The PDK used here is IHP SG13G2 with a modified .lib file: the timing, capacitance and power values were changed, while the .lef, .gds and wire RC files are unchanged. All results below are for the modified .lib, and differ from what the original PDK gives.

==> src/rtl/arith_pipe_unit.sv <==
// ---------------------------------------------------------------------------
// arith_pipe_unit
//   Single-issue arithmetic unit with valid/ready handshakes on both sides.
//   Add and subtract complete in one ALU cycle; unsigned multiply runs as an
//   iterative shift-add over WIDTH cycles (one multiplier bit per cycle,
//   LSB first). Only one operation is in flight at a time.
//
// Ports
//   clk        sole clock, all state changes on the rising edge
//   rst        synchronous active-high reset
//   in_valid   operand request valid
//   in_ready   high only while IDLE; request accepted on in_valid && in_ready
//   op         00 add, 01 subtract, 10 unsigned multiply, 11 illegal
//   a, b       unsigned operands (WIDTH bits)
//   out_valid  result valid (DONE state)
//   out_ready  consumer accepts result
//   result     registered 2*WIDTH-bit result, held until overwritten
//   err        result belongs to an illegal op, qualified by out_valid
//   busy       high in any state other than IDLE
// ---------------------------------------------------------------------------
module arith_pipe_unit #(
   parameter int WIDTH = 32
) (
   input  logic                 clk,
   input  logic                 rst,
   input  logic                 in_valid,
   output logic                 in_ready,
   input  logic [1:0]           op,
   input  logic [WIDTH-1:0]     a,
   input  logic [WIDTH-1:0]     b,
   output logic                 out_valid,
   input  logic                 out_ready,
   output logic [2*WIDTH-1:0]   result,
   output logic                 err,
   output logic                 busy
);

   localparam int CW = $clog2(WIDTH + 1);

   typedef enum logic [1:0] {
      S_IDLE = 2'd0,
      S_ALU  = 2'd1,
      S_MUL  = 2'd2,
      S_DONE = 2'd3
   } state_t;

   state_t               r_state;
   state_t               w_state_next;

   logic [1:0]           r_op;
   logic [WIDTH-1:0]     r_a;
   logic [WIDTH-1:0]     r_b;        // also serves as the shifting multiplier
   logic [2*WIDTH-1:0]   r_mcand;    // multiplicand, shifted left each MUL cycle
   logic [2*WIDTH-1:0]   r_acc;      // partial product, never exposed on result
   logic [CW-1:0]        r_cnt;
   logic [2*WIDTH-1:0]   r_result;
   logic                 r_err;

   logic [2*WIDTH-1:0]   w_a_ext;
   logic [2*WIDTH-1:0]   w_b_ext;
   logic [2*WIDTH-1:0]   w_sum;
   logic [2*WIDTH-1:0]   w_diff;
   logic [2*WIDTH-1:0]   w_partial;
   logic [2*WIDTH-1:0]   w_acc_sum;
   logic                 w_mul_last;

   // Zero-extend before add/subtract: the sum keeps its carry, and the
   // difference wraps into a full-width two's-complement value when a < b.
   assign w_a_ext    = {{WIDTH{1'b0}}, r_a};
   assign w_b_ext    = {{WIDTH{1'b0}}, r_b};
   assign w_sum      = w_a_ext + w_b_ext;
   assign w_diff     = w_a_ext - w_b_ext;

   assign w_partial  = r_b[0] ? r_mcand : '0;
   assign w_acc_sum  = r_acc + w_partial;
   assign w_mul_last = (r_cnt == CW'(WIDTH - 1));

   // ---------------- state register ----------------
   always_ff @(posedge clk) begin
      if (rst) begin
         r_state <= S_IDLE;
      end else begin
         r_state <= w_state_next;
      end
   end

   // ---------------- next-state logic ----------------
   always_comb begin
      w_state_next = r_state;
      case (r_state)
         S_IDLE: begin
            if (in_valid) begin
               w_state_next = (op == 2'b10) ? S_MUL : S_ALU;
            end
         end
         S_ALU:  w_state_next = S_DONE;
         S_MUL: begin
            if (w_mul_last) begin
               w_state_next = S_DONE;
            end
         end
         S_DONE: begin
            // Return to IDLE only; a new request can be taken next cycle.
            if (out_ready) begin
               w_state_next = S_IDLE;
            end
         end
         default: w_state_next = S_IDLE;
      endcase
   end

   // ---------------- state-decoded outputs ----------------
   always_comb begin
      in_ready  = (r_state == S_IDLE);
      out_valid = (r_state == S_DONE);
      busy      = (r_state != S_IDLE);
   end

   // ---------------- datapath ----------------
   always_ff @(posedge clk) begin
      if (rst) begin
         r_op     <= '0;
         r_a      <= '0;
         r_b      <= '0;
         r_mcand  <= '0;
         r_acc    <= '0;
         r_cnt    <= '0;
         r_result <= '0;
         r_err    <= 1'b0;
      end else begin
         case (r_state)
            S_IDLE: begin
               if (in_valid) begin
                  r_op    <= op;
                  r_a     <= a;
                  r_b     <= b;
                  r_mcand <= {{WIDTH{1'b0}}, a};
                  r_acc   <= '0;
                  r_cnt   <= '0;
               end
            end
            S_ALU: begin
               case (r_op)
                  2'b00: begin
                     r_result <= w_sum;
                     r_err    <= 1'b0;
                  end
                  2'b01: begin
                     r_result <= w_diff;
                     r_err    <= 1'b0;
                  end
                  2'b11: begin
                     r_result <= '0;
                     r_err    <= 1'b1;
                  end
                  default: begin
                     r_result <= '0;
                     r_err    <= 1'b0;
                  end
               endcase
            end
            S_MUL: begin
               r_acc   <= w_acc_sum;
               r_mcand <= r_mcand << 1;
               r_b     <= r_b >> 1;
               r_cnt   <= r_cnt + CW'(1);
               // Publish the product only once the final bit has been added.
               if (w_mul_last) begin
                  r_result <= w_acc_sum;
                  r_err    <= 1'b0;
               end
            end
            default: begin
            end
         endcase
      end
   end

   assign result = r_result;
   assign err    = r_err;

endmodule

==> config.mk <==
export PLATFORM = ihp-sg13g2
export DESIGN_NAME = arith_pipe_unit
export DESIGN_NICKNAME = d
export VERILOG_FILES = /design/src/rtl/arith_pipe_unit.sv
export SDC_FILE = /design/constraint.sdc
export NUM_CORES = 1
export LEC_CHECK = 0
export BUFFER_PORTS_ARGS = -buffer_cell sg13g2_buf_2
export CAP_MARGIN = 15
export CORE_MARGIN = 20
export CORE_UTILIZATION = 65
export CTS_BUF_LIST = sg13g2_buf_8
export DETAILED_ROUTE_END_ITERATION = 6
export LIB_FILES = /design/modified/sg13g2_stdcell_typ_1p20V_25C.lib
export PLACE_DENSITY = 0.95
export REMOVE_ABC_BUFFERS = 1
export SLEW_MARGIN = 20
export SYNTH_ARGS = -nofsm -noshare
export SYNTH_HDL_FRONTEND = slang
export SYNTH_SLANG_ARGS = --single-unit
==> constraint.sdc <==
create_clock -name clk -period 4.25 [get_ports clk]
set_input_delay 0.6375 -clock clk [delete_from_list [all_inputs] [get_ports clk]]
set_output_delay 0.6375 -clock clk [all_outputs]
set_load 0.01 [all_outputs]
==> ihp-sg13g2_excerpts/config.mk <==
# Excerpt of ihp-sg13g2/config.mk
# A value set with ?= is a default, which the design's own settings replace.
export DONT_USE_CELLS += \
sg13g2_lgcp_1 \
sg13g2_sighold \
sg13g2_slgcp_1 \
sg13g2_dfrbp_2
export IO_PLACER_V ?= Metal2
export IO_PLACER_H ?= Metal3
export CORE_MARGIN ?= 17.5
export PLACE_DENSITY ?= 0.65
export MIN_ROUTING_LAYER    ?= Metal2
export MAX_ROUTING_LAYER    ?= Metal5
==> ihp-sg13g2_excerpts/tech.lef <==
# Excerpt of ihp-sg13g2/lef/sg13g2_tech.lef
LAYER Metal2
  TYPE ROUTING ;
  DIRECTION VERTICAL ;
  PITCH 0.48 ;
  WIDTH 0.20 ;
END Metal2
LAYER Metal3
  TYPE ROUTING ;
  DIRECTION HORIZONTAL ;
  PITCH 0.42 ;
  WIDTH 0.20 ;
END Metal3
LAYER Metal4
  TYPE ROUTING ;
  DIRECTION VERTICAL ;
  PITCH 0.48 ;
  WIDTH 0.20 ;
END Metal4
LAYER Metal5
  TYPE ROUTING ;
  DIRECTION HORIZONTAL ;
  PITCH 0.42 ;
  WIDTH 0.20 ;
END Metal5
# Excerpt of ihp-sg13g2/lef/sg13g2_stdcell.lef
SITE CoreSite
  CLASS CORE ;
  SIZE 0.48 BY 3.78 ;
END CoreSite
==> ihp-sg13g2_excerpts/setRC.tcl <==
# Excerpt of ihp-sg13g2/setRC.tcl
# kohm/um and pF/um, for estimates until the routed wires are extracted.
set_layer_rc -layer Metal2 -resistance 2.53519E-03 -capacitance 1.69121E-04
set_layer_rc -layer Metal3 -resistance 1.54329E-03 -capacitance 1.82832E-04
set_layer_rc -layer Metal4 -resistance 6.31424E-04 -capacitance 1.66454E-04
set_layer_rc -layer Metal5 -resistance 6.84051E-04 -capacitance 8.57431E-05
set_wire_rc -signal -resistance 2.07259E-03 -capacitance 1.73072E-04
set_wire_rc -clock -resistance 2.48603E-03 -capacitance 1.44812E-04
==> ihp-sg13g2_excerpts/modified/cells.lib <==
/* Modified .lib (not the original IHP SG13G2 values) */
/* Excerpt of the modified library that the flow read. It holds, for a selection of cell families,
   the type with the most total area after synthesis (run 1). It also covers part of the worst setup
   path after synthesis (run 1). Delay tables are given for some arcs of that path, cut to the rows
   and columns near its slews and loads. Of an arc's conditions, only those that set its delay on
   the path are kept. Further tables are examples, with their first few index points only. Other
   cells, attributes and tables are omitted. */
/* /design/modified/sg13g2_stdcell_typ_1p20V_25C.lib (modified) */
library (sg13g2_stdcell_typ_1p20V_25C) {
  delay_model : table_lookup;
  capacitive_load_unit (1,pf);
  leakage_power_unit : "1pW";
  time_unit : "1ns";
  voltage_unit : "1V";
  nom_voltage : 1.2;
  power_lut_template (POWER_7x7ds1) {
    variable_1 : input_transition_time;
    variable_2 : total_output_net_capacitance;
  }
  lu_table_template (TIMING_DELAY_7x7ds1) {
    variable_1 : input_net_transition;
    variable_2 : total_output_net_capacitance;
  }
  power_lut_template (passive_POWER_7x1ds1) {
    variable_1 : input_transition_time;
  }
  cell (sg13g2_a21oi_1) {
    area : 9.072;
    cell_leakage_power : 130.504;
    pin (Y) {
      direction : "output";
      function : "!((A1*A2)+B1)";
      max_capacitance : 0.3;
      internal_power () {
        related_pin : "B1";
        rise_power (POWER_7x7ds1) {
          index_1 ("0.0186, 0.0966, 0.174");
          index_2 ("0.001, 0.0234");
          values ( \
            "0.00200635, 0.00240666", \
            "0.00195317, 0.00218401", \
            "0.00209094, 0.00211552" \
          );
        }
      }
    }
    pin (A1) {
      direction : "input";
      capacitance : 0.00358656;
    }
    pin (A2) {
      direction : "input";
      capacitance : 0.00362889;
    }
    pin (B1) {
      direction : "input";
      capacitance : 0.00342517;
    }
  }
  cell (sg13g2_a22oi_1) {
    area : 10.8486;
    pin (Y) {
      direction : "output";
      function : "!((A1*A2)+(B1*B2))";
      max_capacitance : 0.3;
      timing () {
        related_pin : "A2";
        timing_sense : negative_unate;
        timing_type : combinational;
        when : "(A1 * B1)";
        cell_rise (TIMING_DELAY_7x7ds1) {
          index_1 ("0.0186, 0.0966");
          index_2 ("0.001, 0.0234, 0.039");
          values ( \
            "0.0454296, 0.142206, 0.208415", \
            "0.0676635, 0.167204, 0.233822" \
          );
        }
      }
    }
    pin (A1) {
      direction : "input";
      capacitance : 0.0036933;
    }
    pin (A2) {
      direction : "input";
      capacitance : 0.00368387;
    }
    pin (B1) {
      direction : "input";
      capacitance : 0.00361507;
    }
    pin (B2) {
      direction : "input";
      capacitance : 0.00358831;
    }
  }
  cell (sg13g2_and2_1) {
    area : 9.072;
    cell_leakage_power : 140.362;
    pin (X) {
      direction : "output";
      function : "(A*B)";
      max_capacitance : 0.3;
    }
    pin (A) {
      direction : "input";
      capacitance : 0.00221203;
    }
    pin (B) {
      direction : "input";
      capacitance : 0.00220642;
    }
  }
  cell (sg13g2_and3_1) {
    area : 12.7008;
    pin (X) {
      direction : "output";
      function : "(A*B*C)";
      max_capacitance : 0.3;
      timing () {
        related_pin : "C";
        timing_sense : positive_unate;
        timing_type : combinational;
        cell_fall (TIMING_DELAY_7x7ds1) {
          index_1 ("0.0186, 0.0966, 0.174");
          index_2 ("0.001, 0.0234");
          values ( \
            "0.0635948, 0.117583", \
            "0.0989902, 0.15364", \
            "0.122978, 0.178892" \
          );
        }
      }
    }
    pin (A) {
      direction : "input";
      capacitance : 0.00220608;
    }
    pin (B) {
      direction : "input";
      capacitance : 0.00218754;
    }
    pin (C) {
      direction : "input";
      capacitance : 0.00219456;
    }
  }
  cell (sg13g2_buf_1) {
    area : 7.2576;
    cell_leakage_power : 90.4599;
    pin (X) {
      direction : "output";
      function : "A";
      max_capacitance : 0.3;
    }
    pin (A) {
      direction : "input";
      capacitance : 0.00181071;
    }
  }
  cell (sg13g2_buf_8) {
    area : 23.5872;
    pin (X) {
      direction : "output";
      function : "A";
      max_capacitance : 2.4;
      timing () {
        related_pin : "A";
        timing_sense : positive_unate;
        timing_type : combinational;
        cell_fall (TIMING_DELAY_7x7ds1) {
          index_1 ("0.0186, 0.0966");
          index_2 ("0.001, 0.1872");
          values ( \
            "0.0491718, 0.100296", \
            "0.0781544, 0.130222" \
          );
        }
      }
    }
    pin (A) {
      direction : "input";
      capacitance : 0.00685262;
    }
  }
  cell (sg13g2_dfrbpq_1) {
    area : 48.9888;
    cell_leakage_power : 536.042;
    pin (Q) {
      direction : "output";
      function : "IQ";
      max_capacitance : 0.3;
      timing () {
        related_pin : "CLK";
        timing_sense : non_unate;
        timing_type : rising_edge;
        cell_fall (TIMING_DELAY_7x7ds1) {
          index_1 ("0.0186, 0.0966");
          index_2 ("0.001, 0.0234");
          values ( \
            "0.128057, 0.173568", \
            "0.159272, 0.204888" \
          );
        }
      }
    }
    pin (CLK) {
      direction : "input";
      capacitance : 0.00293586;
      internal_power () {
        rise_power (passive_POWER_7x1ds1) {
          index_1 ("0.0186, 0.0966, 0.174");
          values ( \
            "0.00839557, 0.00810198, 0.00812204" \
          );
        }
      }
    }
    pin (D) {
      direction : "input";
      capacitance : 0.0015048;
    }
    pin (RESET_B) {
      direction : "input";
      capacitance : 0.00539186;
    }
    ff (IQ,IQN) {
      clear : "RESET_B'";
      clocked_on : "CLK";
      next_state : "D";
    }
  }
  cell (sg13g2_inv_1) {
    area : 5.4432;
    cell_leakage_power : 41.5821;
    pin (Y) {
      direction : "output";
      function : "!(A)";
      max_capacitance : 0.3;
      timing () {
        related_pin : "A";
        timing_sense : negative_unate;
        timing_type : combinational;
        cell_rise (TIMING_DELAY_7x7ds1) {
          index_1 ("0.0186, 0.0966");
          index_2 ("0.001, 0.0234");
          values ( \
            "0.0127501, 0.0526361", \
            "0.0246967, 0.078975" \
          );
        }
      }
    }
    pin (A) {
      direction : "input";
      capacitance : 0.00335492;
    }
  }
  cell (sg13g2_mux2_1) {
    area : 18.144;
    cell_leakage_power : 224.168;
    pin (X) {
      direction : "output";
      function : "(!S*A0)+(S*A1)";
      max_capacitance : 0.3;
      timing () {
        related_pin : "S";
        timing_sense : negative_unate;
        timing_type : combinational;
        when : "(A0 * !A1)";
        cell_fall (TIMING_DELAY_7x7ds1) {
          index_1 ("0.0186, 0.0966");
          index_2 ("0.001, 0.0234");
          values ( \
            "0.121974, 0.180122", \
            "0.151353, 0.209437" \
          );
        }
      }
    }
    pin (A0) {
      direction : "input";
      capacitance : 0.00333666;
    }
    pin (A1) {
      direction : "input";
      capacitance : 0.00346153;
    }
    pin (S) {
      direction : "input";
      capacitance : 0.00606037;
    }
  }
  cell (sg13g2_nand2_1) {
    area : 7.2576;
    cell_leakage_power : 93.4324;
    pin (Y) {
      direction : "output";
      function : "!(A*B)";
      max_capacitance : 0.3;
      internal_power () {
        related_pin : "B";
        rise_power (POWER_7x7ds1) {
          index_1 ("0.0186, 0.0966");
          index_2 ("0.001, 0.0234");
          values ( \
            "0.00210997, 0.00226955", \
            "0.00194495, 0.00212231" \
          );
        }
      }
    }
    pin (A) {
      direction : "input";
      capacitance : 0.00277049;
    }
    pin (B) {
      direction : "input";
      capacitance : 0.002859;
    }
  }
  cell (sg13g2_nand3_1) {
    area : 9.072;
    pin (Y) {
      direction : "output";
      function : "!(A*B*C)";
      max_capacitance : 0.3;
      timing () {
        related_pin : "A";
        timing_sense : negative_unate;
        timing_type : combinational;
        cell_fall (TIMING_DELAY_7x7ds1) {
          index_1 ("0.0186, 0.0966, 0.174");
          index_2 ("0.001, 0.0234, 0.039");
          values ( \
            "0.0272364, 0.111751, 0.16945", \
            "0.0430408, 0.13459, 0.192618", \
            "0.0530926, 0.156444, 0.21562" \
          );
        }
      }
    }
    pin (A) {
      direction : "input";
      capacitance : 0.00276458;
    }
    pin (B) {
      direction : "input";
      capacitance : 0.00288911;
    }
    pin (C) {
      direction : "input";
      capacitance : 0.00286;
    }
  }
  cell (sg13g2_nor2_1) {
    area : 7.2576;
    cell_leakage_power : 60.5342;
    pin (Y) {
      direction : "output";
      function : "!(A+B)";
      max_capacitance : 0.3;
    }
    pin (A) {
      direction : "input";
      capacitance : 0.00328393;
    }
    pin (B) {
      direction : "input";
      capacitance : 0.00315258;
    }
  }
  cell (sg13g2_nor3_1) {
    area : 9.072;
    pin (Y) {
      direction : "output";
      function : "!(A+B+C)";
      max_capacitance : 0.3;
      timing () {
        related_pin : "B";
        timing_sense : negative_unate;
        timing_type : combinational;
        cell_rise (TIMING_DELAY_7x7ds1) {
          index_1 ("0.0186, 0.0966, 0.174");
          index_2 ("0.001, 0.0234, 0.039");
          values ( \
            "0.074182, 0.280972, 0.423206", \
            "0.100342, 0.31085, 0.453467", \
            "0.11692, 0.338138, 0.48084" \
          );
        }
      }
    }
    pin (A) {
      direction : "input";
      capacitance : 0.00325186;
    }
    pin (B) {
      direction : "input";
      capacitance : 0.00326404;
    }
    pin (C) {
      direction : "input";
      capacitance : 0.00313066;
    }
  }
  cell (sg13g2_o21ai_1) {
    area : 9.072;
    cell_leakage_power : 154.501;
    pin (Y) {
      direction : "output";
      function : "!((A1+A2)*B1)";
      max_capacitance : 0.3;
      timing () {
        related_pin : "A1";
        timing_sense : negative_unate;
        timing_type : combinational;
        cell_fall (TIMING_DELAY_7x7ds1) {
          index_1 ("0.0186, 0.0966");
          index_2 ("0.001, 0.0234, 0.039");
          values ( \
            "0.0435621, 0.132901, 0.19373", \
            "0.0688195, 0.165962, 0.227231" \
          );
        }
      }
    }
    pin (A1) {
      direction : "input";
      capacitance : 0.00279839;
    }
    pin (A2) {
      direction : "input";
      capacitance : 0.0027727;
    }
    pin (B1) {
      direction : "input";
      capacitance : 0.00266399;
    }
  }
  cell (sg13g2_or2_1) {
    area : 9.072;
    cell_leakage_power : 124.087;
    pin (X) {
      direction : "output";
      function : "(A+B)";
      max_capacitance : 0.3;
      timing () {
        related_pin : "A";
        timing_sense : positive_unate;
        timing_type : combinational;
        cell_rise (TIMING_DELAY_7x7ds1) {
          index_1 ("0.0186, 0.0966");
          index_2 ("0.001, 0.0234, 0.039");
          values ( \
            "0.0434024, 0.0942026, 0.127646", \
            "0.0720184, 0.123222, 0.156706" \
          );
        }
      }
    }
    pin (A) {
      direction : "input";
      capacitance : 0.00288844;
    }
    pin (B) {
      direction : "input";
      capacitance : 0.00268763;
    }
  }
  cell (sg13g2_tiehi) {
    area : 7.2576;
    cell_leakage_power : 49.9368;
    pin (L_HI) {
      direction : "output";
      function : "1";
    }
  }
  cell (sg13g2_xnor2_1) {
    area : 14.5152;
    cell_leakage_power : 216.191;
    pin (Y) {
      direction : "output";
      function : "!(A^B)";
      max_capacitance : 0.3;
      timing () {
        related_pin : "A";
        timing_sense : non_unate;
        timing_type : combinational;
        cell_rise (TIMING_DELAY_7x7ds1) {
          index_1 ("0.0186, 0.0966, 0.174");
          index_2 ("0.001, 0.0234");
          values ( \
            "0.0576599, 0.1976", \
            "0.0868541, 0.231698", \
            "0.10499, 0.261149" \
          );
        }
      }
    }
    pin (A) {
      direction : "input";
      capacitance : 0.00618397;
    }
    pin (B) {
      direction : "input";
      capacitance : 0.00559714;
    }
  }
}
# results with the modified .lib
Word level (Yosys, flattened, before mapping)
Index checks and enable logic that the tools add are counted.
W data, S select, Z words.
Word-level totals
  register bits after elaboration: 267
  logic and storage cells: 52
Cells by class
  add/subtract/negate cells: 4
  equality and inequality tests: 10
  muxes and demuxes: 20
  reduce and logical (&&, ||, !) cells: 9
Operators by type and width (count)
  $pmux W64 S2: 4
  $mux W64: 4
  $add A64 B64 Y64: 1
  $pmux W32 S2: 1
  $add A32 B32 Y33: 1
  $sub A32 B32 Y33: 1
  $mux W32: 1
  $pmux W6 S2: 1
  $eq A2 B2 Y1 const B: 4
  $mux W2: 4
  $pmux W2 S4: 1
  $add A6 B1 Y6 const B: 1
  $eq A6 B5 Y1 const B: 1
  $mux W6: 1
  $reduce_and A2 Y1: 3
  $reduce_bool A2 Y1: 3
  $eq A2 B1 Y1 const B: 2
  $logic_not A2 Y1: 2
  $ne A2 B2 Y1 const B: 2
  $reduce_and A3 Y1: 1
  $mux W1: 2
  $ne A2 B1 Y1 const B: 1
  $pmux W1 S2: 1

Logic depth before layout (Yosys ltp)
Gate-level depths: netlist (run 1).
  depth after elaboration: 4
  mapped depth: 26
  gate-level depth less buffers: 18

Worst setup path before layout (run 1)
Ideal clock, no wire load.
  kind: register to register
  start point: register r_mcand[0]
  end point: register r_result[60] (netlist: result[60])
  data arrival time: 2.105 ns
  required time: 4.151 ns
  setup slack: 2.047 ns
  stages on the path, launching flop included: 24
  buffers on the path: 5
  path through: dfrbpq_1 > buf_16 > a22oi_1 > buf_4 > nor3_1 > nor3_2 > nor4_2 > nor3_1 > a221oi_1 > a21o_2 > buf_8 > a221oi_1 > buf_4 > o21ai_1 > buf_4 > a21o_1 > o21ai_1 > a21oi_1 > o21ai_1 > mux2_1 > and3_1 > o21ai_1 > nand3_1 > nor2b_1
Between the ends
  word-level cells in the longest chain between the ends: 4
RTL lines
  start: declaration: RTL line 53  | logic [2*WIDTH-1:0] r_mcand;
  start signal: assignment: RTL line 137  | r_mcand <= {{WIDTH{1'b0}}, a};
  start signal: assignment: RTL line 164  | r_mcand <= r_mcand << 1;
  $mux W64: RTL line 74  | assign w_partial = r_b[0] ? r_mcand : '0;
  $add A64 B64 Y64: RTL line 75  | assign w_acc_sum = r_acc + w_partial;
  $mux W64: RTL line 168  | if (w_mul_last) begin
  $pmux W64 S2: RTL line 131  | case (r_state)
  end signal: assignment: RTL line 145  | r_result <= w_sum;
  end signal: assignment: RTL line 149  | r_result <= w_diff;
  end signal: assignment: RTL line 169  | r_result <= w_acc_sum;
  end: declaration: RTL line 56  | logic [2*WIDTH-1:0] r_result;
No other way between the ends. The select of a mux whose other input is x is not followed.
A chain may end at the register's enable or synchronous reset.

Worst setup path in the final report (run 1)
  start point: register r_mcand[1]
  end point: register r_acc[63]
Between the ends
  word-level cells in the longest chain between the ends: 3
RTL lines
  $mux W64: RTL line 74
  $add A64 B64 Y64: RTL line 75
  $pmux W64 S2: RTL line 131
  end signal: assignment: RTL line 163  | r_acc <= w_acc_sum;
  end: declaration: RTL line 54  | logic [2*WIDTH-1:0] r_acc;
No other way between the ends.

The excerpt's cells in the synthesized netlist (run 1)
Cells by type
  dfrbpq_1: count 267, total area 13080.0 um^2
  a21oi_1: count 424, total area 3846.5 um^2
  nand2_1: count 513, total area 3723.1 um^2
  o21ai_1: count 308, total area 2794.2 um^2
  buf_1: count 346, total area 2511.1 um^2
  nor2_1: count 309, total area 2242.6 um^2
  xnor2_1: count 116, total area 1683.8 um^2
  a22oi_1: count 113, total area 1225.9 um^2
  nand3_1: count 83, total area 753.0 um^2
  and2_1: count 53, total area 480.8 um^2
  inv_1: count 81, total area 440.9 um^2
  nor3_1: count 44, total area 399.2 um^2
  or2_1: count 39, total area 353.8 um^2
  and3_1: count 18, total area 228.6 um^2
  buf_8: count 7, total area 165.1 um^2
  mux2_1: count 6, total area 108.9 um^2
  tiehi: count 1, total area 7.3 um^2
  other types (20): count 416, total area 4900.7 um^2
  total: count 3144, total area 38945.5 um^2

Cell delays on the worst setup path before layout (run 1)
Ideal clock, no wire load.
Start of the path
  kind: register to register
  launch clock arrival: 0.0000 ns
Arc by arc
  dfrbpq_1: timing arc CLK to Q, edge in and out rise to fall, input slew 0.0000 ns, load capacitance 0.0134 pF, arc delay 0.1458 ns, output arrival 0.1458 ns
  buf_16: timing arc A to X, edge in and out fall to fall, input slew 0.0416 ns, load capacitance 0.0146 pF, arc delay 0.0596 ns, output arrival 0.2054 ns
  a22oi_1: timing arc A2 to Y, edge in and out fall to rise, input slew 0.0153 ns, load capacitance 0.0031 pF, arc delay 0.0535 ns, output arrival 0.2589 ns
  buf_4: timing arc A to X, edge in and out rise to rise, input slew 0.0491 ns, load capacitance 0.0152 pF, arc delay 0.0771 ns, output arrival 0.3360 ns
  nor3_1: timing arc C to Y, edge in and out rise to fall, input slew 0.0264 ns, load capacitance 0.0089 pF, arc delay 0.0463 ns, output arrival 0.3824 ns
  nor3_2: timing arc B to Y, edge in and out fall to rise, input slew 0.0529 ns, load capacitance 0.0161 pF, arc delay 0.1492 ns, output arrival 0.5316 ns
  nor4_2: timing arc C to Y, edge in and out rise to fall, input slew 0.1429 ns, load capacitance 0.0095 pF, arc delay 0.0848 ns, output arrival 0.6163 ns
  nor3_1: timing arc B to Y, edge in and out fall to rise, input slew 0.0626 ns, load capacitance 0.0072 pF, arc delay 0.1464 ns, output arrival 0.7628 ns
  a221oi_1: timing arc A1 to Y, edge in and out rise to fall, input slew 0.1386 ns, load capacitance 0.0069 pF, arc delay 0.0967 ns, output arrival 0.8595 ns
  a21o_2: timing arc A2 to X, edge in and out fall to fall, input slew 0.0782 ns, load capacitance 0.0067 pF, arc delay 0.1183 ns, output arrival 0.9778 ns
  buf_8: timing arc A to X, edge in and out fall to fall, input slew 0.0270 ns, load capacitance 0.0197 pF, arc delay 0.0575 ns, output arrival 1.0353 ns
  a221oi_1: timing arc B1 to Y, edge in and out fall to rise, input slew 0.0182 ns, load capacitance 0.0031 pF, arc delay 0.0844 ns, output arrival 1.1196 ns
  buf_4: timing arc A to X, edge in and out rise to rise, input slew 0.0802 ns, load capacitance 0.0178 pF, arc delay 0.0918 ns, output arrival 1.2115 ns
  o21ai_1: timing arc A1 to Y, edge in and out rise to fall, input slew 0.0292 ns, load capacitance 0.0028 pF, arc delay 0.0544 ns, output arrival 1.2659 ns
  buf_4: timing arc A to X, edge in and out fall to fall, input slew 0.0359 ns, load capacitance 0.0159 pF, arc delay 0.0632 ns, output arrival 1.3291 ns
  a21o_1: timing arc A1 to X, edge in and out fall to fall, input slew 0.0217 ns, load capacitance 0.0115 pF, arc delay 0.0911 ns, output arrival 1.4202 ns
  o21ai_1: timing arc A2 to Y, edge in and out fall to rise, input slew 0.0386 ns, load capacitance 0.0036 pF, arc delay 0.0791 ns, output arrival 1.4993 ns
  a21oi_1: timing arc A1 to Y, edge in and out rise to fall, input slew 0.0716 ns, load capacitance 0.0052 pF, arc delay 0.0584 ns, output arrival 1.5577 ns
  o21ai_1: timing arc A2 to Y, edge in and out fall to rise, input slew 0.0437 ns, load capacitance 0.0061 pF, arc delay 0.0982 ns, output arrival 1.6559 ns
  mux2_1: timing arc S to X, edge in and out rise to fall, input slew 0.0934 ns, load capacitance 0.0057 pF, arc delay 0.1624 ns, output arrival 1.8183 ns
  and3_1: timing arc C to X, edge in and out fall to fall, input slew 0.0386 ns, load capacitance 0.0026 pF, arc delay 0.0766 ns, output arrival 1.8949 ns
  o21ai_1: timing arc A2 to Y, edge in and out fall to rise, input slew 0.0203 ns, load capacitance 0.0064 pF, arc delay 0.0911 ns, output arrival 1.9860 ns
  nand3_1: timing arc A to Y, edge in and out rise to fall, input slew 0.0935 ns, load capacitance 0.0024 pF, arc delay 0.0482 ns, output arrival 2.0341 ns
  nor2b_1: timing arc B_N to Y, edge in and out fall to fall, input slew 0.0361 ns, load capacitance 0.0015 pF, arc delay 0.0704 ns, output arrival 2.1045 ns
End of the path
  data arrival time: 2.1045 ns
  required time: 4.1511 ns
  setup slack: 2.0466 ns

# results with the modified .lib
==> results.rst, run 1 <==
.. list-table::
   :header-rows: 1

   * - Metric
     - Value
   * - Status
     - finished, final reports clean
   * - CTS max path bufs
     - 3
   * - Number of global-route vias before repair
     - 21200
   * - Share of final-layout standard cells stronger than drive strength 1
     - 5.85%
   * - CP endpoint kind
     - register
   * - I/O pin count
     - 138
   * - Sinks on the clock net
     - 267
   * - Worst-margin pin slew
     - 0.415 ns
   * - Highest cell delay on the worst timing path
     - 0.36 ns
   * - Crit path DAT
     - 3.21 ns
   * - Cell leakage power
     - 1160 nW
   * - Slew margin rel.
     - 83.4%
   * - Critical path depth in cells
     - 18
   * - Type of the most critical hold path
     - reg -> reg
   * - Post-detailed-route via-to-cell ratio
     - 6.51
   * - Proportion of netlist area held by the largest area contributor
     - 33.6%
   * - First-pass GRT wire length
     - 135000 um
   * - Filler Cell Count
     - 2852
   * - Number of search-and-repair iterations in the first detailed-routing pass
     - 5
   * - Max Cap Violations
     - 0
   * - H-tree levels
     - 3
   * - Initial antenna violation count
     - 0
   * - Endpoint with the worst hold slack
     - result[29]
   * - Antenna Violating Nets Remaining
     - 0
   * - Cell-by-cell trace of the critical path
     - a22oi_1, nor4_2, nor4_1, a221oi_1, a221oi_1, o21ai_1, a221oi_1, o21ai_1, a221oi_1, a21o_1, a21o_1, and3_1, or2_1, nor3_1, a21oi_1, xnor2_1, nand2_1, a21oi_1
   * - Placement Setup Slack
     - 1.25 ns
   * - Top cell family by delay on the critical path
     - compound AO/OA/AOI/OAI gates
   * - Vias after detailed routing
     - 22700
   * - Most used flip-flop cell after synthesis
     - dfrbpq_1
   * - Global Route Usage Sum
     - 13.4%
   * - Core Region
     - 59100 um2
   * - Crit path kind
     - reg -> reg
   * - Effective utilization at floorplan
     - 65.9%
   * - Area growth, synth to finish
     - 8.11%
   * - Starting DRT DRC Count
     - 1885
   * - Top cells by instance count after synthesis
     - nand2_1, a21oi_1, buf_1
   * - Post-layout total power
     - 5.44 mW
   * - Final setup violation count
     - 0
   * - CTS tree
     - built
   * - Fmax achieved
     - 0.322 GHz
   * - Count of input and output buffers
     - 137
   * - IR drop worst, VDD
     - 0.00730 V
   * - Count of inserted tapcells
     - 0
   * - Total count of hold-check failures in the final report
     - 0
   * - Max-fanout violation count
     - 0
   * - End of the worst register-to-register path
     - r_acc[63]
   * - Total of flip-flops plus latches after synthesis
     - 267
   * - Crit path buffers/inverters
     - 0
   * - Area enclosed by the die boundary
     - 81100 um2
   * - Post-synthesis instance total
     - 3144
   * - Average wire per cell in the routed design
     - 24.3 um
   * - Max-slew violations
     - 0
   * - Max Fanout on Critical Path
     - 6
   * - Largest area contributor in the synthesized netlist
     - dfrbpq_1
   * - Maximum number of pins on one net before global-route repair
     - 9
   * - Count leader, synth
     - nand2_1
   * - Post-layout minimum cycle time
     - 3.10 ns
   * - Clock Latency Late Sink
     - 0.22 ns
   * - Worst Path Required
     - 4.36 ns
   * - Least setup slack across all paths after layout
     - 1.15 ns
   * - Overflow left after global routing
     - 0
   * - Weighted congestion reported at the end of routability-driven placement
     - 0.525
   * - Master of the slowest instance on the critical path
     - a221oi_1
   * - Pwr dens
     - 129 nW/um2
   * - Mean instance size in the synthesized netlist
     - 12.4 um2
   * - Fraction of the cycle the final worst path needs
     - 73.0%
   * - Most frequent cell on the critical path
     - a221oi_1
   * - Setup Buffers After CTS
     - 0
   * - Source of the worst register-to-register timing path
     - r_mcand[1]
   * - CTS Buf Count
     - 44
   * - Post-CTS Hold Buffers
     - 0
   * - Number of library cell types mapped by synthesis
     - 37
   * - Seq/Total Area, Yosys
     - 33.6%
   * - Final nets
     - 3547
   * - Clock-pin slew on the worst setup and hold paths
     - 0.03 ns
   * - Final Routed Wirelength
     - 84900 um
   * - Number of stages on the worst hold path
     - 2
   * - Placed wire-length estimate
     - 67100 um
   * - Kind of start point of the critical path
     - register
   * - Total number of placement rows
     - 64
   * - Setup repair after global routing missed its margin
     - false
   * - Cells on worst reg2reg path
     - 18
   * - Cell at the root of the clock tree
     - buf_8
   * - Number of DRC violations after detailed routing
     - 0
   * - Number of warning messages in the yosys log
     - 1
   * - Post-Synthesis Cell Area
     - 38900 um2
   * - Post-CTS resize count
     - 0
   * - Worst hold slack across all endpoints
     - 0.230 ns
   * - Final TNS setup
     - 0 ns
   * - Final clock skew
     - 0.0127 ns
   * - Die width
     - 285 um
   * - Antenna diode count
     - 0
   * - Die Ht
     - 285 um
   * - Minimum setup slack among reg-to-reg paths
     - 1.15 ns
   * - Worst Hold Launch
     - result[29]
   * - Synth top area cells
     - dfrbpq_1, a21oi_1, nand2_1, o21ai_1, buf_1
==> worst register-to-register path, stage by stage (launching register included) <==
cell      delay, ns
dfrbpq_1       0.19
a22oi_1        0.16
nor4_2         0.11
nor4_1         0.21
a221oi_1       0.12
a221oi_1       0.26
o21ai_1        0.25
a221oi_1       0.36
o21ai_1        0.25
a221oi_1       0.29
a21o_1         0.16
a21o_1         0.06
and3_1         0.13
or2_1          0.09
nor3_1         0.05
a21oi_1        0.08
xnor2_1        0.12
nand2_1        0.06
a21oi_1        0.06
==> logic make-up (layout without fill, tap and decap cells) <==
kind of cell / count (synthesis) / count (layout) / share of synthesized area (%)
and+or+nand+nor: 1274 / 1274 / 26.6
AOI/OAI and AO/OA: 934 / 934 / 23.3
buffers and inverters: 488 / 567 / 9.74
DFF: 267 / 267 / 33.6
xor gates and xnor gates: 174 / 174 / 6.49
muxes: 6 / 6 / 0.280
other: 1 / 267 / 0.0186
==> worst max-delay path by stage <==
| stage | from | to |
|---|---|---|
| finish | r_mcand[1] | r_acc[63] |
| global route | r_mcand[5] | result[63] |
| CTS | r_mcand[1] | r_acc[63] |
| detailed placement | r_mcand[1] | r_acc[63] |
| global placement | r_a[3] | result[43] |
| floorplan | in_valid | r_acc[30] |
==> routing by layer <==
layer   GRT usage [%]  routed length (um)
Metal3           19.0               34300
Metal5              0                  96
Metal2           35.4               42600
Metal4           1.15                7870
==> cells in the final DEF (no fill, tap or decap), drive strengths merged <==
cell    synthesis  layout
a21o           39      39
a21oi         427     427
a221oi         47      47
a22oi         113     113
and2           53      53
and3           18      18
and4            6       6
buf           407     478
dfrbpq        267     267
inv            81      89
mux2            6       6
nand2         514     514
nand2b         54      54
nand3          83      83
nand3b          8       8
nand4          14      14
nor2          314     314
nor2b          97      97
nor3           47      47
nor4           17      17
o21ai         308     308
or2            39      39
or3             9       9
or4             1       1
tiehi           1     267
xnor2         116     116
xor2           58      58
==> stage by stage <==
stage | cells | utilization (%) | cell area (um2)
2_1_floorplan | 3003 | - | 37500
3_3_place_gp | 3431 | 69.2 | 40900
3_5_place_dp | 3431 | 69.2 | 40900
4_1_cts | 3489 | 71.2 | 42100
5_1_grt | 3489 | 71.2 | 42100
6_report | 3489 | 71.2 | 42100
==> layout make-up <==
cell class                 instances  area, um2  area share [%]
multi-input combinational       2388      22100            52.4
sequential                       267      13100            31.1
timing repair buffer             428       3350            7.97
tie                              267       1940            4.60
clock buffer                      50       1180            2.80
inverter                          81        441            1.05
clock inverter                     8       47.2           0.112
==> flip-flops by register name, indices dropped and copies added, names as in the netlist <==
register,count
err,1
r_a,32
r_acc,64
r_b,32
r_cnt,6
r_mcand,64
r_op,2
r_state,2
result,64
==> report_power, final <==
part	switching (mW)	total, mW	internal [mW]
logic	0.743	1.09	0.343
registers	0.103	2.85	2.74
clock network	0.687	1.50	0.817
No activity file was read; power rests on OpenSTA's default activity.
==> run 2, diff against run 1 <==
- ABC_AREA: not set -> 1
- CORE_UTILIZATION: 65 -> 63
- clock period: 4.25 -> 3.21 ns (I/O delays scaled with it)
# results with the modified .lib
==> run 2 against run 1 <==
Net effect:
- power increased by 83%
- cell count increased by 2.4%
- hold slack improved by 0.022 ns
- clock power increased by 28%
- count of clock-buffer cells in the layout decreased by 1
- sequential power increased by 53%
- first-iteration DRC count decreased by 44%
- critical path depth increased by 25
==> results.rst, run 2 <==
.. list-table::
   :header-rows: 1

   * - Metric
     - Value
   * - Status
     - finished, final reports clean
   * - H-tree levels
     - 3 (unchanged)
   * - Proportion of netlist area held by the largest area contributor
     - 35.8% (+2.2 points)
   * - CTS Buf Count
     - 43 (-2.3%)
   * - Master of the slowest instance on the critical path
     - dfrbpq_1
   * - Highest cell delay on the worst timing path
     - 0.16 ns (-0.20 ns)
   * - Pwr dens
     - 248 nW/um2 (+92%)
   * - CTS tree
     - built
   * - Post-CTS resize count
     - 0 (unchanged)
   * - Commonest non-fill, non-tap cell in the layout
     - nand2_1
   * - Sinks on the clock net
     - 267 (unchanged)
   * - Average wire per cell in the routed design
     - 19.7 um (-19%)
   * - Post-CTS Hold Buffers
     - 0 (unchanged)
   * - Final setup violation count
     - 0 (unchanged)
   * - Die width
     - 281 um (-1.4%)
   * - Seq/Total Area, Yosys
     - 35.8% (+2.2 points)
   * - Vias after detailed routing
     - 19700 (-13%)
   * - First-pass GRT wire length
     - 115000 um (-15%)
   * - Clock Latency Late Sink
     - 0.21 ns (about the same)
   * - Max Cap Violations
     - 0 (unchanged)
   * - Post-Synthesis Cell Area
     - 36500 um2 (-6.2%)
   * - Kind of start point of the critical path
     - register
   * - CTS max path bufs
     - 3 (unchanged)
   * - Maximum number of pins on one net before global-route repair
     - 9 (unchanged)
   * - Fraction of the cycle the final worst path needs
     - 72.6% (-0.40 points)
   * - Effective utilization at floorplan
     - 64.8% (-1.1 points)
   * - Filler Cell Count
     - 2809 (-1.5%)
   * - Synth top area cells
     - dfrbpq_1, nand2_1, nand3_1, inv_1, a21o_1
   * - Final nets
     - 3634 (+2.5%)
   * - Core Region
     - 56400 um2 (-4.6%)
   * - Die Ht
     - 281 um (-1.4%)
   * - Max-fanout violation count
     - 0 (unchanged)
   * - Post-synthesis instance total
     - 3128 (-0.51%)
   * - Global Route Usage Sum
     - 11.5% (-1.9 points)
   * - IR drop worst, VDD
     - 0.0109 V (+50%)
   * - Most used flip-flop cell after synthesis
     - dfrbpq_1
   * - Share of final-layout standard cells stronger than drive strength 1
     - 8.59% (+2.7 points)
   * - Total of flip-flops plus latches after synthesis
     - 267 (unchanged)
   * - CP endpoint kind
     - register
   * - Post-layout minimum cycle time
     - 2.33 ns (-0.772 ns)
   * - Multi-input combinational cell area
     - 17600 um2 (-20%)
   * - Initial antenna violation count
     - 0 (unchanged)
   * - Crit path DAT
     - 2.44 ns (-0.77 ns)
   * - Antenna Violating Nets Remaining
     - 0 (unchanged)
   * - Count leader, synth
     - nand2_1
   * - Total number of placement rows
     - 62 (-3.1%)
   * - Area growth, synth to finish
     - 9.90%
   * - Cell leakage power
     - 1110 nW (-4.2%)
   * - Cell at the root of the clock tree
     - buf_8
   * - Setup Buffers After CTS
     - 0 (unchanged)
   * - Final Routed Wirelength
     - 70500 um (-17%)
   * - Setup repair after global routing missed its margin
     - false
   * - I/O pin count
     - 138 (unchanged)
   * - Final clock skew
     - 0.00842 ns (-0.00427 ns)
   * - Count of input and output buffers
     - 137 (unchanged)
   * - Count of inserted tapcells
     - 0 (unchanged)
   * - Number of global-route vias before repair
     - 19100 (-9.8%)
   * - Max Fanout on Critical Path
     - 8 (+2)
   * - Most frequent cell on the critical path
     - nand2_1
   * - Largest area contributor in the synthesized netlist
     - dfrbpq_1
   * - Weighted congestion reported at the end of routability-driven placement
     - 0.517 (-1.4%)
   * - Fmax achieved
     - 0.429 GHz (+33%)
   * - Area enclosed by the die boundary
     - 78800 um2 (-2.8%)
   * - Combined flip-flop and latch cell area
     - 13100 um2 (unchanged)
   * - Total count of hold-check failures in the final report
     - 0 (unchanged)
   * - Crit path kind
     - reg -> reg
   * - Post-detailed-route via-to-cell ratio
     - 5.51 (-15%)
   * - Overflow left after global routing
     - 0 (unchanged)
   * - Antenna diode count
     - 0 (unchanged)
   * - Final TNS setup
     - 0 ns (unchanged)
   * - Max-slew violations
     - 0 (unchanged)
   * - Top cells by instance count after synthesis
     - nand2_1, inv_1, nand3_1
   * - Mean instance size in the synthesized netlist
     - 11.7 um2 (-5.7%)
   * - Number of search-and-repair iterations in the first detailed-routing pass
     - 4 (-1)
   * - Placed wire-length estimate
     - 56700 um (-15%)
   * - Number of DRC violations after detailed routing
     - 0 (unchanged)
   * - Most frequent cells in the layout
     - nand2_1, inv_1, nand3_1
   * - Type of the most critical hold path
     - reg -> reg
   * - Number of warning messages in the yosys log
     - 1 (unchanged)
   * - Clock-pin slew on the worst setup and hold paths
     - 0.02 ns (about the same)
   * - Starting DRT DRC Count
     - 1052 (-44%)
   * - Worst hold slack across all endpoints
     - 0.252 ns (+0.0224 ns)
   * - Number of library cell types mapped by synthesis
     - 22 (-41%)
   * - Worst Path Required
     - 3.32 ns (-1.04 ns)
   * - Worst-margin pin slew
     - 0.266 ns (-0.149 ns)
   * - Slew margin rel.
     - 89.4% (+5.9 points)
run 2: changes by cell type after synthesis, sizes merged, moves of 63 or more:
cell / change
nor2b: -97
inv: +612
nand2: +384
nand2b: +63
a21o: +184
nor2: -314
a21oi: -427
a22oi: -113
nand3: +392
buf: -217
o21ai: -67
xnor2: -109
run 2: cell families (layout without fill, tap and decap cells):
group / count (synthesis) / in the layout / synth area share [%]
xor gates and xnor gates: 8 / 8 / 0.318
buffers and inverters: 883 / 1061 / 16.0
other: 1 / 267 / 0.0199
DFF: 267 / 267 / 35.8
and+or+nand+nor: 1505 / 1505 / 34.1
AOI/OAI and AO/OA: 464 / 464 / 13.7
run 2: area by class of cell:
type | count | area share, %
multi-input cells | 1977 | 43.9
flip-flops and latches | 267 | 32.6
inverters | 693 | 9.48
repair buffers | 315 | 6.32
tie cells | 267 | 4.83
clock buffers | 49 | 2.88
clock inverters | 4 | 0.0587
run 2: metrics by stage:
stage	power [mW]	std cells	worst slack [ns]	instance area [um2]	utilization, %
floorplan	6.79	3204	0.228	36400	-
global placement	7.87	3519	1.03	39000	69.1
detailed placement	7.99	3519	0.921	39000	69.1
CTS	9.93	3572	0.893	40100	71.2
global route	10.6	3572	0.628	40100	71.2
finish	9.95	3572	0.880	40100	71.2
run 2: worst paths after layout:
path / start / endpoint / slack (ns) / cells after the start
min reg2reg: r_mcand[0] / r_mcand[0] / 0.25 / 2
max: r_b[0] / result[63] / 0.88 / 43
min: r_mcand[0] / r_mcand[0] / 0.25 / 2
max reg2reg: r_b[0] / result[63] / 0.88 / 43
run 2: critical path, delay by kind of cell, from the launching register on:
kind	cells	cell delay, ns
and+or+nand+nor	34	1.16
DFF	1	0.16
AOI/OAI and AO/OA	1	0.11
buffers and inverters	8	0.80
run 2: power by group:
| part | switching (mW) | total, mW | internal [mW] |
|---|---|---|---|
| logic | 2.32 | 3.67 | 1.35 |
| clock network | 0.864 | 1.92 | 1.05 |
| registers | 0.273 | 4.36 | 4.09 |
| total | 3.46 | 9.95 | 6.49 |
run 2: per-layer routing:
metal	global-route usage (%)	vias up	wire, um
Metal1	-	10400	-
Metal3	17.8	730	30200
Metal5	0	-	4
Metal2	29.4	8504	36100
Metal4	0.217	2	4250
==> run 3, diff against run 2 <==
- clock period: 3.21 -> 2.21 ns (I/O delays scaled with it)
# results with the modified .lib
==> run 3 against run 2 <==
Net effect:
- cell count grew 0.92%
- combinational power increased by 50%
- utilization up 0.67 points
- non-clock buffer count increased by 27
- die area did not move
- sequential power grew 46%
- wire length grew 2.6%
- flip-flop and latch count unchanged
==> results.rst, run 3 (synthesis results as in run 2) <==
.. list-table::
   :header-rows: 1

   * - Metric
     - Value
   * - Total count of hold-check failures in the final report
     - 0 (unchanged)
   * - Cell at the root of the clock tree
     - buf_8
   * - Commonest non-fill, non-tap cell in the layout
     - nand2_1
   * - Global Route Usage Sum
     - 11.7% (+0.20 points)
   * - Vias after detailed routing
     - 19900 (+1.2%)
   * - Number of global-route vias before repair
     - 19200 (+0.53%)
   * - Die width
     - 281 um (unchanged)
   * - Final Routed Wirelength
     - 72300 um (+2.6%)
   * - Crit path DAT
     - 2.17 ns (-0.27 ns)
   * - Clock-pin slew on the worst setup and hold paths
     - 0.02 ns (about the same)
   * - CTS Buf Count
     - 44 (+2.3%)
   * - Starting DRT DRC Count
     - 1298 (+23%)
   * - IR drop worst, VDD
     - 0.0119 V (+9.4%)
   * - Placed wire-length estimate
     - 57400 um (+1.3%)
   * - Post-layout total power
     - 14.7 mW (+48%)
   * - Overflow left after global routing
     - 0 (unchanged)
   * - Number of search-and-repair iterations in the first detailed-routing pass
     - 5 (+1)
   * - Highest signal layer in the routed design
     - Metal5
   * - Max-fanout violation count
     - 0 (unchanged)
   * - Core Region
     - 56400 um2 (unchanged)
   * - Max-slew violations
     - 0 (unchanged)
   * - Final nets
     - 3662 (+0.77%)
   * - H-tree levels
     - 3 (unchanged)
   * - Cell leakage power
     - 1110 nW (-0.50%)
   * - CP endpoint kind
     - register
   * - Pwr dens
     - 363 nW/um2 (+47%)
   * - Effective utilization at floorplan
     - 64.8% (unchanged)
   * - Count of inserted tapcells
     - 0 (unchanged)
   * - CTS max path bufs
     - 3 (unchanged)
   * - Max Cap Violations
     - 0 (unchanged)
   * - Highest cell delay on the worst timing path
     - 0.17 ns (about the same)
   * - Status
     - finished, final reports clean
   * - Clock Latency Late Sink
     - 0.21 ns (about the same)
   * - Post-layout minimum cycle time
     - 2.05 ns (-0.275 ns)
   * - Antenna diode count
     - 0 (unchanged)
   * - Final clock skew
     - 0.0102 ns (+0.00178 ns)
   * - Average wire per cell in the routed design
     - 20.1 um (+1.7%)
   * - Total number of placement rows
     - 62 (unchanged)
   * - Type of the most critical hold path
     - reg -> reg
   * - Crit path kind
     - reg -> reg
   * - Area growth, synth to finish
     - 10.9%
   * - Max Fanout on Critical Path
     - 3 (-5)
   * - Area enclosed by the die boundary
     - 78800 um2 (unchanged)
   * - Final setup violation count
     - 0 (unchanged)
   * - Metal4 wire length
     - 5540 um (+30%)
   * - Total Metal3 wirelength after detailed routing
     - 30200 um (+0.11%)
   * - Worst Path Required
     - 2.32 ns (-1.00 ns)
   * - Weighted congestion reported at the end of routability-driven placement
     - 0.521 (+0.70%)
   * - Most frequent cells in the layout
     - nand2_1, inv_1, nand3_1
   * - Number of DRC violations after detailed routing
     - 0 (unchanged)
   * - I/O pin count
     - 138 (unchanged)
   * - First-pass GRT wire length
     - 116000 um (+1.6%)
   * - Sinks on the clock net
     - 267 (unchanged)
   * - Count of input and output buffers
     - 137 (unchanged)
   * - Share of final-layout standard cells stronger than drive strength 1
     - 9.07% (+0.48 points)
   * - Fmax achieved
     - 0.487 GHz (+13%)
   * - CTS tree
     - built
   * - Placed Instance Area
     - 39000 um2 (+0.16%)
   * - Most frequent cell on the critical path
     - nand3_1
   * - Kind of start point of the critical path
     - register
   * - Slew margin rel.
     - 90.1% (+0.77 points)
   * - Wire length on Metal2
     - 36500 um (+1.2%)
   * - Finished Cell Area
     - 40500 um2 (+0.94%)
   * - Post-detailed-route via-to-cell ratio
     - 5.52 (+0.32%)
   * - Master of the slowest instance on the critical path
     - dfrbpq_1
   * - Maximum number of pins on one net before global-route repair
     - 9 (unchanged)
   * - Die Ht
     - 281 um (unchanged)
   * - Worst-margin pin slew
     - 0.247 ns (-0.0192 ns)
   * - Antenna Violating Nets Remaining
     - 0 (unchanged)
   * - Final TNS setup
     - 0 ns (unchanged)
   * - Fraction of the cycle the final worst path needs
     - 93.0% (+20 points)
   * - Initial antenna violation count
     - 0 (unchanged)
   * - Worst hold slack across all endpoints
     - 0.242 ns (-0.0100 ns)
[run 3: changes by cell type in the layout (fill, tap and decap cells not counted)]
cell	change
buf_1	+15
buf_2	+7
buf_8	+5
dfrbpq_1	-5
dfrbpq_2	+5
inv_1	+5
nand2_1	-2
nand2_2	+2
buf_16	+1
[run 3: timing repair]
item	CTS	global route
hold buffers	0	0
setup buffers	0	20
pin swaps	0	2
gates cloned	0	0
gates resized for setup	1	23
endpoints found under the setup margin	4	53
[run 3: worst max-delay path, delay by kind of cell, from the launching register on]
kind | cells | cell delay (ns)
DFF | 1 | 0.17
buffers and inverters | 3 | 0.09
and+or+nand+nor | 35 | 1.68
[run 3: area by class of cell]
class / instances / area (um2)
inverter: 693 / 3810
timing repair buffer: 342 / 2850
clock buffer: 50 / 1180
clock inverter: 9 / 50.8
tie: 267 / 1940
fill: 2738 / 15800
multi-input combinational: 1977 / 17600
sequential: 267 / 13100
[run 3: worst paths after layout]
kind	cells past startpoint	slack, ns	from	endpoint
setup reg to reg	38	0.16	r_b[3]	result[31]
hold / removal	2	0.24	r_mcand[0]	r_mcand[0]
hold reg to reg	2	0.24	r_mcand[0]	r_mcand[0]
setup / recovery	38	0.16	r_b[3]	result[31]
[run 3: metal layers]
layer   global-route usage [%]  vias to the layer above
Metal1                       -                    10500
Metal2                    29.8                     8565
Metal3                    17.8                      843
Metal4                   0.738                       18
Metal5                       0                        -
[run 3: power breakdown]
group          total [mW]  internal [mW]  switching [mW]
combinational        5.51           2.08            3.43
clock                2.85           1.57            1.27
sequential           6.36           5.94           0.416
[run 3: per-stage QoR]
stage / setup slack [ns] / utilization, % / instances
after global routing: -0.00736 / 71.9 / 3605
final: 0.155 / 71.9 / 3605
after CTS: 0.0456 / 71.4 / 3585
after global placement: 0.119 / 69.3 / 3526
after floorplan: -0.772 / - / 3204
after detailed placement: 0.00611 / 69.3 / 3526
